[config.mk]
export PLATFORM = asap7
export DESIGN_NAME = uart_tx_cfg
export DESIGN_NICKNAME = d
export VERILOG_FILES = /design/src/rtl/uart_tx_cfg.sv
export SDC_FILE = /design/constraint.sdc
export NUM_CORES = 1
export LEC_CHECK = 0
export BUFFER_PORTS_ARGS = -buffer_cell BUFx2_ASAP7_75t_R
export CAP_MARGIN = 0
export CORE_MARGIN = 3
export CORE_UTILIZATION = 42
export CORNER = BC
export DETAILED_ROUTE_END_ITERATION = 6
export PLACE_DENSITY = 0.66
export REMOVE_ABC_BUFFERS = 1
export SLEW_MARGIN = 25
export SYNTH_ARGS = -nofsm -noshare
export SYNTH_HDL_FRONTEND = slang
export SYNTH_SLANG_ARGS = --single-unit
[constraint.sdc]
# times in ps, capacitances in fF
create_clock -name clk -period 290 [get_ports clk]
set_input_delay 29 -clock clk [delete_from_list [all_inputs] [get_ports clk]]
set_output_delay 29 -clock clk [all_outputs]
set_load 2 [all_outputs]
[src/rtl/uart_tx_cfg.sv]
`timescale 1ns/1ps
// uart_tx_cfg
//
// Parametrised UART transmitter. Each accepted word is sent as one frame:
// a start bit, DATA_BITS data bits LSB first, an optional parity bit, and
// STOP_BITS stop bits. Every bit is held for CLKS_PER_BIT clock cycles.
//
// Parameters
//   CLKS_PER_BIT  clk cycles per serial bit (>= 2)
//   DATA_BITS     data bits per frame (5..9)
//   PARITY        0 = none, 1 = odd, 2 = even
//   STOP_BITS     stop bits per frame (1 or 2)
//
// Ports
//   clk       single clock, rising edge
//   rst       synchronous reset, active-high
//   tx_data   word to send, sampled only on the valid/ready handshake
//   tx_valid  producer has a word
//   tx_ready  transmitter can accept a word (IDLE only)
//   tx_out    serial line, idles high, driven from a flop
//   tx_busy   frame in progress (START..STOP)
//   tx_done   one-cycle pulse in the IDLE cycle that follows the last stop cycle
//
// state  | meaning
// -------+------------------------------------------------------------
// IDLE   | line high, ready for a word, counters held at zero
// START  | line low for one bit period
// DATA   | shifting out the latched word, LSB first
// PARITY | one bit period carrying the parity of the latched word
// STOP   | line high for STOP_BITS bit periods
module uart_tx_cfg #(
    parameter int CLKS_PER_BIT = 16,
    parameter int DATA_BITS    = 8,
    parameter int PARITY       = 0,
    parameter int STOP_BITS    = 1
) (
    input  logic                 clk,
    input  logic                 rst,
    input  logic [DATA_BITS-1:0] tx_data,
    input  logic                 tx_valid,
    output logic                 tx_ready,
    output logic                 tx_out,
    output logic                 tx_busy,
    output logic                 tx_done
);

    localparam int BAUD_W = (CLKS_PER_BIT > 2) ? $clog2(CLKS_PER_BIT) : 1;
    localparam int BIT_W  = $clog2(DATA_BITS + 1);

    localparam logic [BAUD_W-1:0] BAUD_LAST = BAUD_W'(CLKS_PER_BIT - 1);
    localparam logic [BIT_W-1:0]  DATA_LAST = BIT_W'(DATA_BITS - 1);
    localparam logic [BIT_W-1:0]  STOP_LAST = BIT_W'(STOP_BITS - 1);
    localparam bit                HAS_PAR   = (PARITY != 0);
    localparam bit                ODD_PAR   = (PARITY == 1);

    typedef enum logic [2:0] {
        S_IDLE,
        S_START,
        S_DATA,
        S_PARITY,
        S_STOP
    } state_t;

    state_t                state_q, state_n;
    logic [BAUD_W-1:0]     baud_q, baud_n;
    logic [BIT_W-1:0]      bit_q, bit_n;
    logic [DATA_BITS-1:0]  shift_q, shift_n;
    logic                  par_q, par_n;
    logic                  line_q, line_n;
    logic                  busy_q;
    logic                  ready_q;
    logic                  done_q, done_n;
    logic                  bit_end;
    logic                  handshake;

    assign bit_end   = (baud_q == BAUD_LAST);
    assign handshake = tx_valid & ready_q;

    always_comb begin
        state_n = state_q;
        baud_n  = baud_q;
        bit_n   = bit_q;
        shift_n = shift_q;
        par_n   = par_q;
        done_n  = 1'b0;

        case (state_q)
            S_IDLE: begin
                baud_n = '0;
                bit_n  = '0;
                if (handshake) begin
                    state_n = S_START;
                    shift_n = tx_data;
                    // parity is frozen with the word so later tx_data changes cannot leak in
                    par_n   = ODD_PAR ? ~(^tx_data) : (^tx_data);
                end
            end

            S_START: begin
                if (bit_end) begin
                    baud_n  = '0;
                    bit_n   = '0;
                    state_n = S_DATA;
                end else begin
                    baud_n = baud_q + 1'b1;
                end
            end

            S_DATA: begin
                if (bit_end) begin
                    baud_n  = '0;
                    shift_n = {1'b0, shift_q[DATA_BITS-1:1]};
                    if (bit_q == DATA_LAST) begin
                        bit_n   = '0;
                        state_n = HAS_PAR ? S_PARITY : S_STOP;
                    end else begin
                        bit_n = bit_q + 1'b1;
                    end
                end else begin
                    baud_n = baud_q + 1'b1;
                end
            end

            S_PARITY: begin
                if (bit_end) begin
                    baud_n  = '0;
                    bit_n   = '0;
                    state_n = S_STOP;
                end else begin
                    baud_n = baud_q + 1'b1;
                end
            end

            S_STOP: begin
                // the bit counter is reused to count stop bits
                if (bit_end) begin
                    baud_n = '0;
                    if (bit_q == STOP_LAST) begin
                        bit_n   = '0;
                        state_n = S_IDLE;
                        done_n  = 1'b1;
                    end else begin
                        bit_n = bit_q + 1'b1;
                    end
                end else begin
                    baud_n = baud_q + 1'b1;
                end
            end

            default: begin
                state_n = S_IDLE;
                baud_n  = '0;
                bit_n   = '0;
            end
        endcase
    end

    // line level is decoded from the next state so tx_out comes straight from a flop
    always_comb begin
        line_n = 1'b1;
        case (state_n)
            S_START:  line_n = 1'b0;
            S_DATA:   line_n = shift_n[0];
            S_PARITY: line_n = par_n;
            default:  line_n = 1'b1;
        endcase
    end

    always_ff @(posedge clk) begin
        if (rst) begin
            state_q <= S_IDLE;
            baud_q  <= '0;
            bit_q   <= '0;
            shift_q <= '0;
            par_q   <= 1'b0;
            line_q  <= 1'b1;
            busy_q  <= 1'b0;
            ready_q <= 1'b1;
            done_q  <= 1'b0;
        end else begin
            state_q <= state_n;
            baud_q  <= baud_n;
            bit_q   <= bit_n;
            shift_q <= shift_n;
            par_q   <= par_n;
            line_q  <= line_n;
            busy_q  <= (state_n != S_IDLE);
            ready_q <= (state_n == S_IDLE);
            done_q  <= done_n;
        end
    end

    assign tx_out   = line_q;
    assign tx_busy  = busy_q;
    assign tx_ready = ready_q;
    assign tx_done  = done_q;

endmodule
# ---- Word-level counts from Yosys, hierarchy flattened
# Index checks and enable logic that the tools add are counted.
dict set report word_totals {
  reg_bits 24
  latch_bits 0
  ram_bits 0
  mem_bits_ro 0
  output_inout_bits 4
  word_cells 62
  memories 0
}
dict set report op_classes {
  addsub 2
  multipliers 0
  div_mod_pow 0
  n_lt_le_gt_ge 0
  n_eq_ne 13
  shift 0
  muxes 21
  bitwise 4
  reduce_logical 12
}
# op n
set ops {}
lappend ops {{3-bit 2-to-1 mux} 7}
lappend ops {{4-bit 2-to-1 mux} 5}
lappend ops {{8-bit 2-to-1 mux} 2}
lappend ops {{8-bit one-hot mux with 2 select lines} 1}
lappend ops {{3-bit one-hot mux with 5 select lines} 1}
lappend ops {{3-bit by 2-bit equality test with 1-bit output (second input constant)} 4}
lappend ops {{4-bit one-hot mux with 3 select lines} 1}
lappend ops {{4-bit by 1-bit adder with 4-bit output (second input constant)} 2}
lappend ops {{8-bit parity} 1}
lappend ops {{3-bit by 1-bit equality test with 1-bit output (second input constant)} 2}
lappend ops {{3-bit logical NOT} 2}
lappend ops {{2-bit inequality test (second input constant)} 3}
lappend ops {{3-bit AND reduction} 2}
lappend ops {{3-bit OR reduction} 2}
lappend ops {{4-bit by 3-bit equality test with 1-bit output (second input constant)} 1}
lappend ops {{4-bit equality test (second input constant)} 1}
lappend ops {{4-bit logical NOT} 1}
lappend ops {{4-bit OR reduction} 1}
lappend ops {{3-bit equality test (second input constant)} 1}
lappend ops {{1-bit 2-to-1 mux} 3}
lappend ops {{1-bit NOT} 3}
lappend ops {{1-bit one-hot mux with 3 select lines} 1}
lappend ops {{3-bit nonzero test} 1}
lappend ops {{2-bit by 1-bit inequality test with 1-bit output (second input constant)} 1}
lappend ops {{other kinds (3)} 3}

# ---- Longest topological paths before layout
# Gate-level depths: netlist of the first run.
dict set report depth {
  ltp_word 6
  ltp_mapped 7
  mapped_depth_nobuf 5
}

# ---- Worst setup path after synthesis of the first run
# OpenSTA, ideal clock, no wires.
dict set report synth_timing {
  kind {register to register}
  startpoint {register baud_q[0]}
  endpoint {register line_q, in the netlist tx_out}
  setup_time_ps 15.1
  t_arrival_ps 176.6
  required_time_ps 274.9
  path_slack_ps 98.3
  stages_incl_launch_ff 6
  path_buffers 0
  cell_sequence {DFFHQNx1 -> OR4x1 -> OR4x2 -> OA22x2 -> OAI21x1 -> AO211x2}
}
dict set report synth_between {
  elab_chain_len 5
  word_cells_on_any_way 12
}
# item line
set synth_lines {}
lappend synth_lines {{from (decl)} 65} ;# logic [BAUD_W-1:0] baud_q, baud_n;
lappend synth_lines {{from (signal assigned)} 182} ;# baud_q <= baud_n;
lappend synth_lines {{4-bit equality test (*)} 76} ;# assign bit_end = (baud_q == BAUD_LAST);
lappend synth_lines {{3-bit 2-to-1 mux (on tied branches)} -}
lappend synth_lines {{3-bit one-hot mux with 5 select lines} 87} ;# case (state_q)
lappend synth_lines {{3-bit by 2-bit equality test with 1-bit output / 3-bit by 1-bit equality test with 1-bit output (equally long branches)} 161} ;# case (state_n)
lappend synth_lines {{1-bit one-hot mux with 3 select lines (*)} 161}
lappend synth_lines {{to (signal assigned)} 186} ;# line_q <= line_n;
lappend synth_lines {{to (decl)} 69} ;# logic line_q, line_n;
# Every way passes the cells marked *; elsewhere a longest branch is shown, timed or not. The select of a mux whose other input is x is not followed.
# A chain may end at the register's enable or synchronous reset.

# ---- Worst setup path after layout of the first run
dict set report layout_timing {
  startpoint {register state_q[1]}
  endpoint {register line_q, in the netlist tx_out}
}
dict set report layout_between {
  elab_chain_len 5
  word_cells_on_any_way 19
}
# item line
set layout_lines {}
lappend layout_lines {{from (decl)} 64} ;# state_t state_q, state_n;
lappend layout_lines {{from (signal assigned)} 181} ;# state_q <= state_n;
lappend layout_lines {{3-bit 2-to-1 mux (on tied branches)} {138, 113}}
lappend layout_lines {{3-bit 2-to-1 mux (on tied branches)} {136, 110}}
lappend layout_lines {{3-bit one-hot mux with 5 select lines} 87}
lappend layout_lines {{3-bit by 2-bit equality test with 1-bit output / 3-bit by 1-bit equality test with 1-bit output (equally long branches)} 161}
lappend layout_lines {{1-bit one-hot mux with 3 select lines (*)} 161}
# Every way passes the cells marked *; elsewhere a longest branch is shown, timed or not.

==> metrics.cfg, run 1 <==
[run_status]
status = finished, final reports clean

[layout]
diodes = 0
area_delta_synth_final_pct = 10.2
nets = 171
final_core_util_pct = 49.2
fill_cells = 249
final_cells = 206
drive_above_1_share_pct = 38.0

[route]
wl_per_cell_microns = 1.67
vias = 1269
drc = 0
routed_wl_microns = 344
vias_per_cell = 6.16
ant_nets = 0
dr.pass1.iters = 3
drtIter0Drc = 17

[sta]
relSlewSlack_pct = 76.8
worstMarginPinSlew_ps = 74.4
slew_viol_final = 0
rsz0062_at_grt = false
hold_viol_final = 0
tns_ps = 0
fin_crit_sh_pct = 73.6
skew_ps = 3.35
fmax_mhz = 4690
setup_viol_count_final = 0
min_period_ps = 213

[min_path]
hold_path.class = input pin to register

[die]
io_pins = 15
row_count = 24
start_util_pct = 44.7
die_x_microns = 12.8
die_h_microns = 12.8
dieArea_sq_um = 164
coreArea_sq_um = 43.7

[logic_synthesis]
synth_xor_area_share_pct = 6.57
syn_avg_cell_area_sq_um = 0.133
synth_compound_area_share_pct = 26.6
yosys.area_share.simple_pct = 22.3
async_flop_share_pct = 0
synth_cell_types = 30
synth_flop_cell = DFFHQNx1
synth_most_common_cell = DFFHQNx1
synthesis.area_sq_um = 19.5
synth_cells = 147
yosysTopAreaCell = DFFHQNx1
synth_area_leaders = DFFHQNx1, OA22x2, XNOR2x2
synth_comb_area_leader = compound AO/OA/AOI/OAI gates
synth_warnings = 1
synth_seq_area_share_pct = 35.8
synth_top_area_share_pct = 35.8
yosys.area_share.adder_pct = 0
synthTopCellsByCount = DFFHQNx1, INVx1, AOI21x1
synth-seq-cells = 24

[clock_tree]
clkLatencyLatePin_ps = 36
cts_buffers = 3
cts_tree = built
root_buffer = BUFx2
ctsResizeCount = 0
cts_buffer_depth = 2
path_clk_slew_ps = 30
cts_num_sinks = 24
cts_hold_buf = 0
postCtsSetupBuffers = 0
cts_max_level = 1

[global_route]
track_usage_pct = 2.66
gr-total-overflow = 0
grt_max_degree = 15
grt_pass1_wl_microns = 576
grt_pass1_vias = 1243

[worst_setup_path]
cp_max_fo = 12
crit_end = tx_out$_SDFF_PP1_
arrival_ps = 242
crit_type = register to register
regToRegSetupSlack_ps = 77
crit_start = state_q[1]$_SDFF_PP0_
r2r-start = state_q[1]$_SDFF_PP0_
cp-start-kind = register
worstPathRequired_ps = 318
end_kind = register
r2r-end = tx_out$_SDFF_PP1_
r2r_cells = 5

[place]
portBuffers = 14
dpl.cell_count = 203
place.gp.congestion = 0.479
hpwl_microns = 270

[power_and_ir_drop]
p_per_area_nw_per_um2 = 11200
ir_drop_v = 0.00208
leakagePower_uw = 0.0126

[job]
cap_violations = 0

through the flow:
step | area (sq um) | setup slack (ps) | hold slack [ps] | power [uW]
2_1_floorplan | 18.8 | 71.8 | 23.7 | 184
3_3_place_gp | 21.3 | 79.4 | 43.7 | 195
3_5_place_dp | 21.3 | 75.0 | 44.2 | 196
6_report | 21.5 | 76.6 | 14.1 | 242
4_1_cts | 21.5 | 77.1 | 14.7 | 243
5_1_grt | 21.5 | 65.6 | 13.0 | 250
layer usage:
layer,vias to the layer above,routed length (microns),share of wire (%),global-route usage (%)
M5,0,28,8.1,1.62
M7,-,0,0,0
M3,64,151,44,4.50
M2,663,134,39,5.84
M6,0,0,0,0
M4,14,30,8.7,1.14
M1,528,-,-,-
how the worst min path moves through the flow:
stage	startpoint	slack, ps	end	cells after the start
finish	rst	14	bit_q[1]$_SDFFE_PP0P_	2
global route	rst	13	bit_q[1]$_SDFFE_PP0P_	2
CTS	rst	15	shift_q[1]$_SDFFE_PP0P_	2
detailed placement	baud_q[3]$_SDFF_PP0_	44	baud_q[3]$_SDFF_PP0_	1
global placement	baud_q[3]$_SDFF_PP0_	44	baud_q[3]$_SDFF_PP0_	1
floorplan	rst	24	bit_q[1]$_SDFFE_PP0P_	1
flip-flops by register name (all words and copies together), names as in the netlist:
register	cells
tx_busy	1
tx_ready	1
par_q	1
baud_q	4
bit_q	4
state_q	3
tx_done	1
tx_out	1
shift_q	8
power breakdown:
| part | internal (uW) | total, uW | leakage (uW) | switching, uW |
|---|---|---|---|---|
| sequential | 133 | 139 | 0.00387 | 5.53 |
| combinational | 27.9 | 51.5 | 0.00863 | 23.6 |
| clock | 14.3 | 51.3 | 0.000130 | 37.0 |
| total | 176 | 242 | 0.0126 | 66.2 |
cells by family after synthesis:
group,after synthesis
flops,24
xor+xnor,8
buf+inv,29
compound gates,41
simple gates,45
cell usage in the layout (no fill, tap or decap):
master and n:
DFFHQNx1 24, INVx1 21, BUFx2 17, AOI21x1 8
OA22x2 7, OR4x1 6, XNOR2x2 6, NOR2x1 6
OA21x2 6, OR2x2 6, NAND2x1 5, OA211x2 5
OAI21x1 5, OR3x1 5, AND3x1 5, AND2x2 4
AND4x1 3, AO21x1 3, OAI22x1 3, NAND2x2 2
XOR2x2 2, NOR3x1 2, AOI211x1 2, INVx2 1
OR4x2 1, OA222x2 1, AO211x2 1, BUFx3 1
final cells by class:
type / count / area [sq um] / share of cell area, %
repair buffers: 15 / 1.11 / 5.15
well taps: 48 / 1.40 / 6.50
clock buffers: 3 / 0.219 / 1.02
inverters: 22 / 0.977 / 4.54
flip-flops and latches: 24 / 7.00 / 32.5
multi-input cells: 94 / 10.8 / 50.3
critical path, stage by stage, from the launching register on:
cell,delay (ps)
DFFHQNx1,63
NAND2x2,23
OR4x1,44
OA21x2,26
OA222x2,29
AO211x2,19
Note: power is estimated with default switching activity, not from simulation.
==> run 2: changes to the inputs <==
ABC_AREA = 1   (was default)
clock period = 200 ps   (was 290 ps; I/O delays follow)
==> run 2 against run 1 <==
Against the previous run: synthesized area up 12%; flip-flop and latch count unchanged; maximum frequency up 16%; critical path depth up 2; die area up 6.4%; via count up 13%; combinational power up 98%; largest power group unchanged.
==> metrics.cfg, run 2 <==
[sta]
relSlewSlack_pct = 84.7
hold-worst-slack_ps = 9.35
skew_ps = 2.96
rsz0062_at_grt = false
setup_viol_count_final = 0
min_period_ps = 184
worstMarginPinSlew_ps = 48.9
slew_viol_final = 0
hold_viol_final = 0
fin_crit_sh_pct = 92.0
fmax_mhz = 5430

[power_and_ir_drop]
net-switching-power_uw = 118
comb_power_share_pct = 26.1
p_seq_share_pct = 51.3
p_per_area_nw_per_um2 = 15500
switching_share_pct = 30.2
clockPowerShare_pct = 22.6
power_uw = 391
ir_drop_v = 0.00326
internal_power_uw = 273
leakagePower_uw = 0.0155

[logic_synthesis]
synth_cells = 175
synth_warnings = 1
synth-seq-cells = 24
synthesis.area_sq_um = 21.9
synthTopCellsByCount = INVx1, DFFHQNx1, NAND2x1
yosysTopAreaCell = DFFHQNx1
synth_flop_cell = DFFHQNx1
synth_cell_types = 28
synth_top_area_share_pct = 31.9
synth_seq_area_share_pct = 31.9
synth_area_leaders = DFFHQNx1, AOI21x1, NAND2x1
syn_avg_cell_area_sq_um = 0.125
synth_most_common_cell = INVx1
async_flop_share_pct = 0

[clock_tree]
cts_buffer_depth = 2
cts_num_sinks = 24
path_clk_slew_ps = 30
cts_buffers = 3
cts_tree = built
root_buffer = BUFx2
clkLatencyLatePin_ps = 37
cts_max_level = 1

[min_path]
hp-start = tx_data[4]
min_delay_worst_endpoint = shift_q[4]$_SDFFE_PP0P_
holdPathStages = 4
hold_path.class = input pin to register

[worst_setup_path]
r2r-end = bit_q[3]$_SDFFE_PP0P_
worstPathRequired_ps = 228
max_stage_delay_ps = 52
regToRegSetupSlack_ps = 16
arrival_ps = 212
end_kind = register
slowest_stage = DFFHQNx1
r2r_cells = 7
path_cells = BUFx3 -> NOR2x1 -> INVx1 -> AOI21x1 -> INVx1 -> OA21x2 -> AOI21x1
critPathTopFamily = buffers and inverters
cp_max_fo = 6
path_buf_inv = 3
r2r-start = state_q[0]$_SDFF_PP0_
crit_type = register to register
cp-start-kind = register

[global_route]
grt_pass1_wl_microns = 639
grt_pass1_vias = 1448
grt_max_degree = 14
track_usage_pct = 2.72
gr-total-overflow = 0

[layout]
nets = 212
diodes = 0
final_cells = 250
top_regs = shift_q: 8 flops, baud_q: 4 flops, bit_q: 4 flops
drive_above_1_share_pct = 30.0
seq_area_sq_um = 7.00
largest_reg_flops = 8
final_core_util_pct = 52.0
final_common_cell = INVx1
area_delta_synth_final_pct = 15.0
mostFrequentLayoutCells = INVx1, DFFHQNx1, BUFx2
fill_cells = 246
regMostFlops = shift_q
multi_input_area_sq_um = 12.8

[route]
drtIter0Drc = 24
drc = 0
routed_wl_microns = 379
vias = 1432
wl_per_cell_microns = 1.52
ant_nets = 0
vias_per_cell = 5.73
wl_m2_microns = 153
wl_m3_microns = 179
dr.pass1.iters = 2
wl_m4_microns = 20

[die]
die_x_microns = 13.2
dieArea_sq_um = 175
io_pins = 15
coreArea_sq_um = 48.5
row_count = 25
start_util_pct = 45.2
die_h_microns = 13.2

[place]
dpl.cell_count = 240
place.gp.congestion = 0.503
portBuffers = 14
hpwl_microns = 324

[job]
cap_violations = 0

[run_status]
status = finished, final reports clean

==> run 2: worst max-delay path by stage <==
| stage | from | end | slack, ps | cells past startpoint |
|---|---|---|---|---|
| after floorplan | state_q[1]$_SDFF_PP0_ | shift_q[7]$_SDFFE_PP0P_ | -0.5 | 6 |
| after global placement | baud_q[0]$_SDFF_PP0_ | tx_busy$_SDFF_PP0_ | 22 | 7 |
| after detailed placement | state_q[0]$_SDFF_PP0_ | bit_q[3]$_SDFFE_PP0P_ | 19 | 7 |
| after CTS | state_q[0]$_SDFF_PP0_ | bit_q[3]$_SDFFE_PP0P_ | 18 | 7 |
| after global routing | state_q[1]$_SDFF_PP0_ | bit_q[1]$_SDFFE_PP0P_ | 11 | 8 |
| final | state_q[0]$_SDFF_PP0_ | bit_q[3]$_SDFFE_PP0P_ | 16 | 7 |
==> run 2: power groups by stage <==
stage	logic [uW]	clock network, uW	registers, uW
final	102	88.5	201
after global routing	107	94.5	202
after CTS	102	90.5	201
after detailed placement	99.6	0	208
after global placement	98.4	0	208
after floorplan	78.2	0	209
==> run 2: cells by family after synthesis <==
group,synth area share (%)
buffers and inverters,9.58
XOR/XNOR,5.85
AND/OR/NAND/NOR,30.9
AO/OA/AOI/OAI,21.8
flip-flops,31.9
==> run 2: repair_timing <==
action | CTS | global route
resized for setup | 0 | 0
setup buffers | 0 | 0
hold buffers | 6 | 0
hold endpoints to repair | 6 | 0
==> run 2: metal layers <==
layer	global-route usage, %	vias up	share of wire, %
M7	0	-	0
M6	0	0	0
M5	1.34	0	6.9
M4	1.03	13	5.3
M3	5.12	58	47
M2	5.76	760	40
M1	-	601	-
==> run 2: final cells by class <==
class | count | share of cell area [%]
Inverter | 32 | 6.19
Multi-Input combinational cell | 114 | 50.8
Sequential cell | 24 | 27.8
Timing Repair Buffer | 26 | 8.10
Tap cell | 50 | 5.78
Clock buffer | 4 | 1.33
==> run 2: metrics by stage <==
step | setup TNS, ps | cell area, sq um | setup slack (ps)
detailed placement | 0 | 24.4 | 19.4
floorplan | -0.511 | 21.4 | -0.511
global placement | 0 | 24.4 | 22.0
finish | 0 | 25.2 | 16.0
global route | 0 | 25.2 | 10.7
CTS | 0 | 25.2 | 18.5
==> run 2: tightest hold or removal path: stages <==
cell,delay (ps)
BUFx2,10
BUFx2,14
AOI22x1,7
AOI21x1,7
==> run 3: changes to the inputs <==
ABC_CLOCK_PERIOD_IN_PS = 200   (was default)
REMOVE_ABC_BUFFERS = default   (was 1)
==> run 3 against run 2 <==
Against the previous run: hold slack lost 1.2 ps; critical path depth is the same; worst setup slack lost 7.5 ps; sequential share of layout area grew 0.30 points; largest power group unchanged; routed wire length shrank 1.1%; via count shrank 3.1%; highest routed layer unchanged; combinational power is essentially flat.
==> metrics.cfg, run 3 (same netlist as run 2, synthesis figures left out) <==
[clock_tree]
cts_buffer_depth = 2
clkLatencyLatePin_ps = 37
root_buffer = BUFx2
cts_tree = built
path_clk_slew_ps = 32
postCtsSetupBuffers = 0
cts_max_level = 1
cts_num_sinks = 24
cts_buffers = 3

[sta]
fmax_mhz = 5220
fin_crit_sh_pct = 95.8
setup_ws_ps = 8.45
tns_ps = 0
slew_viol_final = 0
relSlewSlack_pct = 79.8
setup_viol_count_final = 0
skew_ps = 3.28
hold_viol_final = 0
rsz0062_at_grt = false
min_period_ps = 192
worstMarginPinSlew_ps = 64.8

[layout]
final_cells = 248
drive_above_1_share_pct = 29.8
final_area_sq_um = 25.0
final_common_cell = INVx1
top_regs = shift_q: 8 flops, baud_q: 4 flops, bit_q: 4 flops
regMostFlops = shift_q
largest_reg_flops = 8
diodes = 0
mostFrequentLayoutCells = INVx1, DFFHQNx1, BUFx2
nets = 210
area_delta_synth_final_pct = 14.0

[worst_setup_path]
cp-start-kind = register
end_kind = register
cp_max_fo = 6
max_stage_delay_ps = 65
crit_type = register to register
arrival_ps = 219
path_cells = NAND2x2 -> NOR2x1 -> NAND2x2 -> AO21x1 -> BUFx3 -> NAND2x1 -> AOI21x1
slowest_stage = DFFHQNx1
worstPathRequired_ps = 227
path_common_cell = NAND2x2

[route]
wl_per_cell_microns = 1.51
ant_nets = 0
drc = 0
drtIter0Drc = 15
routed_wl_microns = 375
vias_per_cell = 5.59
dr.pass1.iters = 3
vias = 1387

[power_and_ir_drop]
leakagePower_uw = 0.0151
p_per_area_nw_per_um2 = 15700
power_uw = 393
ir_drop_v = 0.00340

[logic_synthesis]
synth_nets = 186

[min_path]
hold_path.class = input pin to register

[die]
io_pins = 15
die_x_microns = 13.2
coreArea_sq_um = 48.5
row_count = 25
start_util_pct = 45.2
dieArea_sq_um = 175
die_h_microns = 13.2

[global_route]
track_usage_pct = 2.68
grt_pass1_vias = 1418
grt_pass1_wl_microns = 627
grt_max_degree = 14
gr-total-overflow = 0

[place]
dpl.cell_count = 238
hpwl_microns = 323
post-place-ws_ps = 7.75
placed_area_sq_um = 24.2
place.gp.congestion = 0.509
portBuffers = 14

[run_status]
status = finished, final reports clean

[job]
cap_violations = 0

run 3: critical path, delay by kind of cell, from the launching register on:
kind | cells | cell delay (ps)
flops | 1 | 65
compound gates | 2 | 27
simple gates | 4 | 68
buf+inv | 1 | 20
run 3: per-stage QoR:
| step | utilization [%] | hold WS (ps) |
|---|---|---|
| 2_1_floorplan | - | 18.0 |
| 3_3_place_gp | 49.9 | 37.9 |
| 3_5_place_dp | 49.9 | 38.3 |
| 4_1_cts | 51.5 | 8.37 |
| 5_1_grt | 51.5 | 7.54 |
| 6_report | 51.5 | 8.10 |
run 3: area by class of cell:
type	instances	area [sq um]
fill	282	23.5
tap	50	1.46
clock buffer	4	0.335
inverter	32	1.56
timing repair buffer	24	1.81
multi-input combinational	114	12.8
sequential	24	7.01
run 3: routing by layer:
metal	routed length (microns)	up-vias	global-route usage (%)
M1	-	597	-
M2	152	736	5.45
M3	176	41	5.17
M4	24	13	1.21
M5	21	0	1.21
M6	0	0	0
M7	0	-	0
run 3: power breakdown:
part	total (uW)	switching, uW	internal, uW	leakage [uW]
Clock	90.9	58.4	32.6	0.000217
Sequential	203	7.40	195	0.00391
Combinational	99.5	54.6	44.9	0.0110
run 3: final timing paths:
kind	start	end	slack, ps	cells after the start
max reg2reg	state_q[1]$_SDFF_PP0_	shift_q[2]$_SDFFE_PP0P_	8	7
min reg2reg	baud_q[3]$_SDFF_PP0_	baud_q[3]$_SDFF_PP0_	39	1
min	tx_data[3]	shift_q[3]$_SDFFE_PP0P_	8	4
max	state_q[1]$_SDFF_PP0_	shift_q[2]$_SDFFE_PP0P_	8	7
run 3: timing repair:
action                                  in CTS  in global routing
hold buffers                                 6                  0
endpoints found under the hold margin        6                  0
endpoints found under the setup margin       0                  3
gates resized for setup                      0                  1
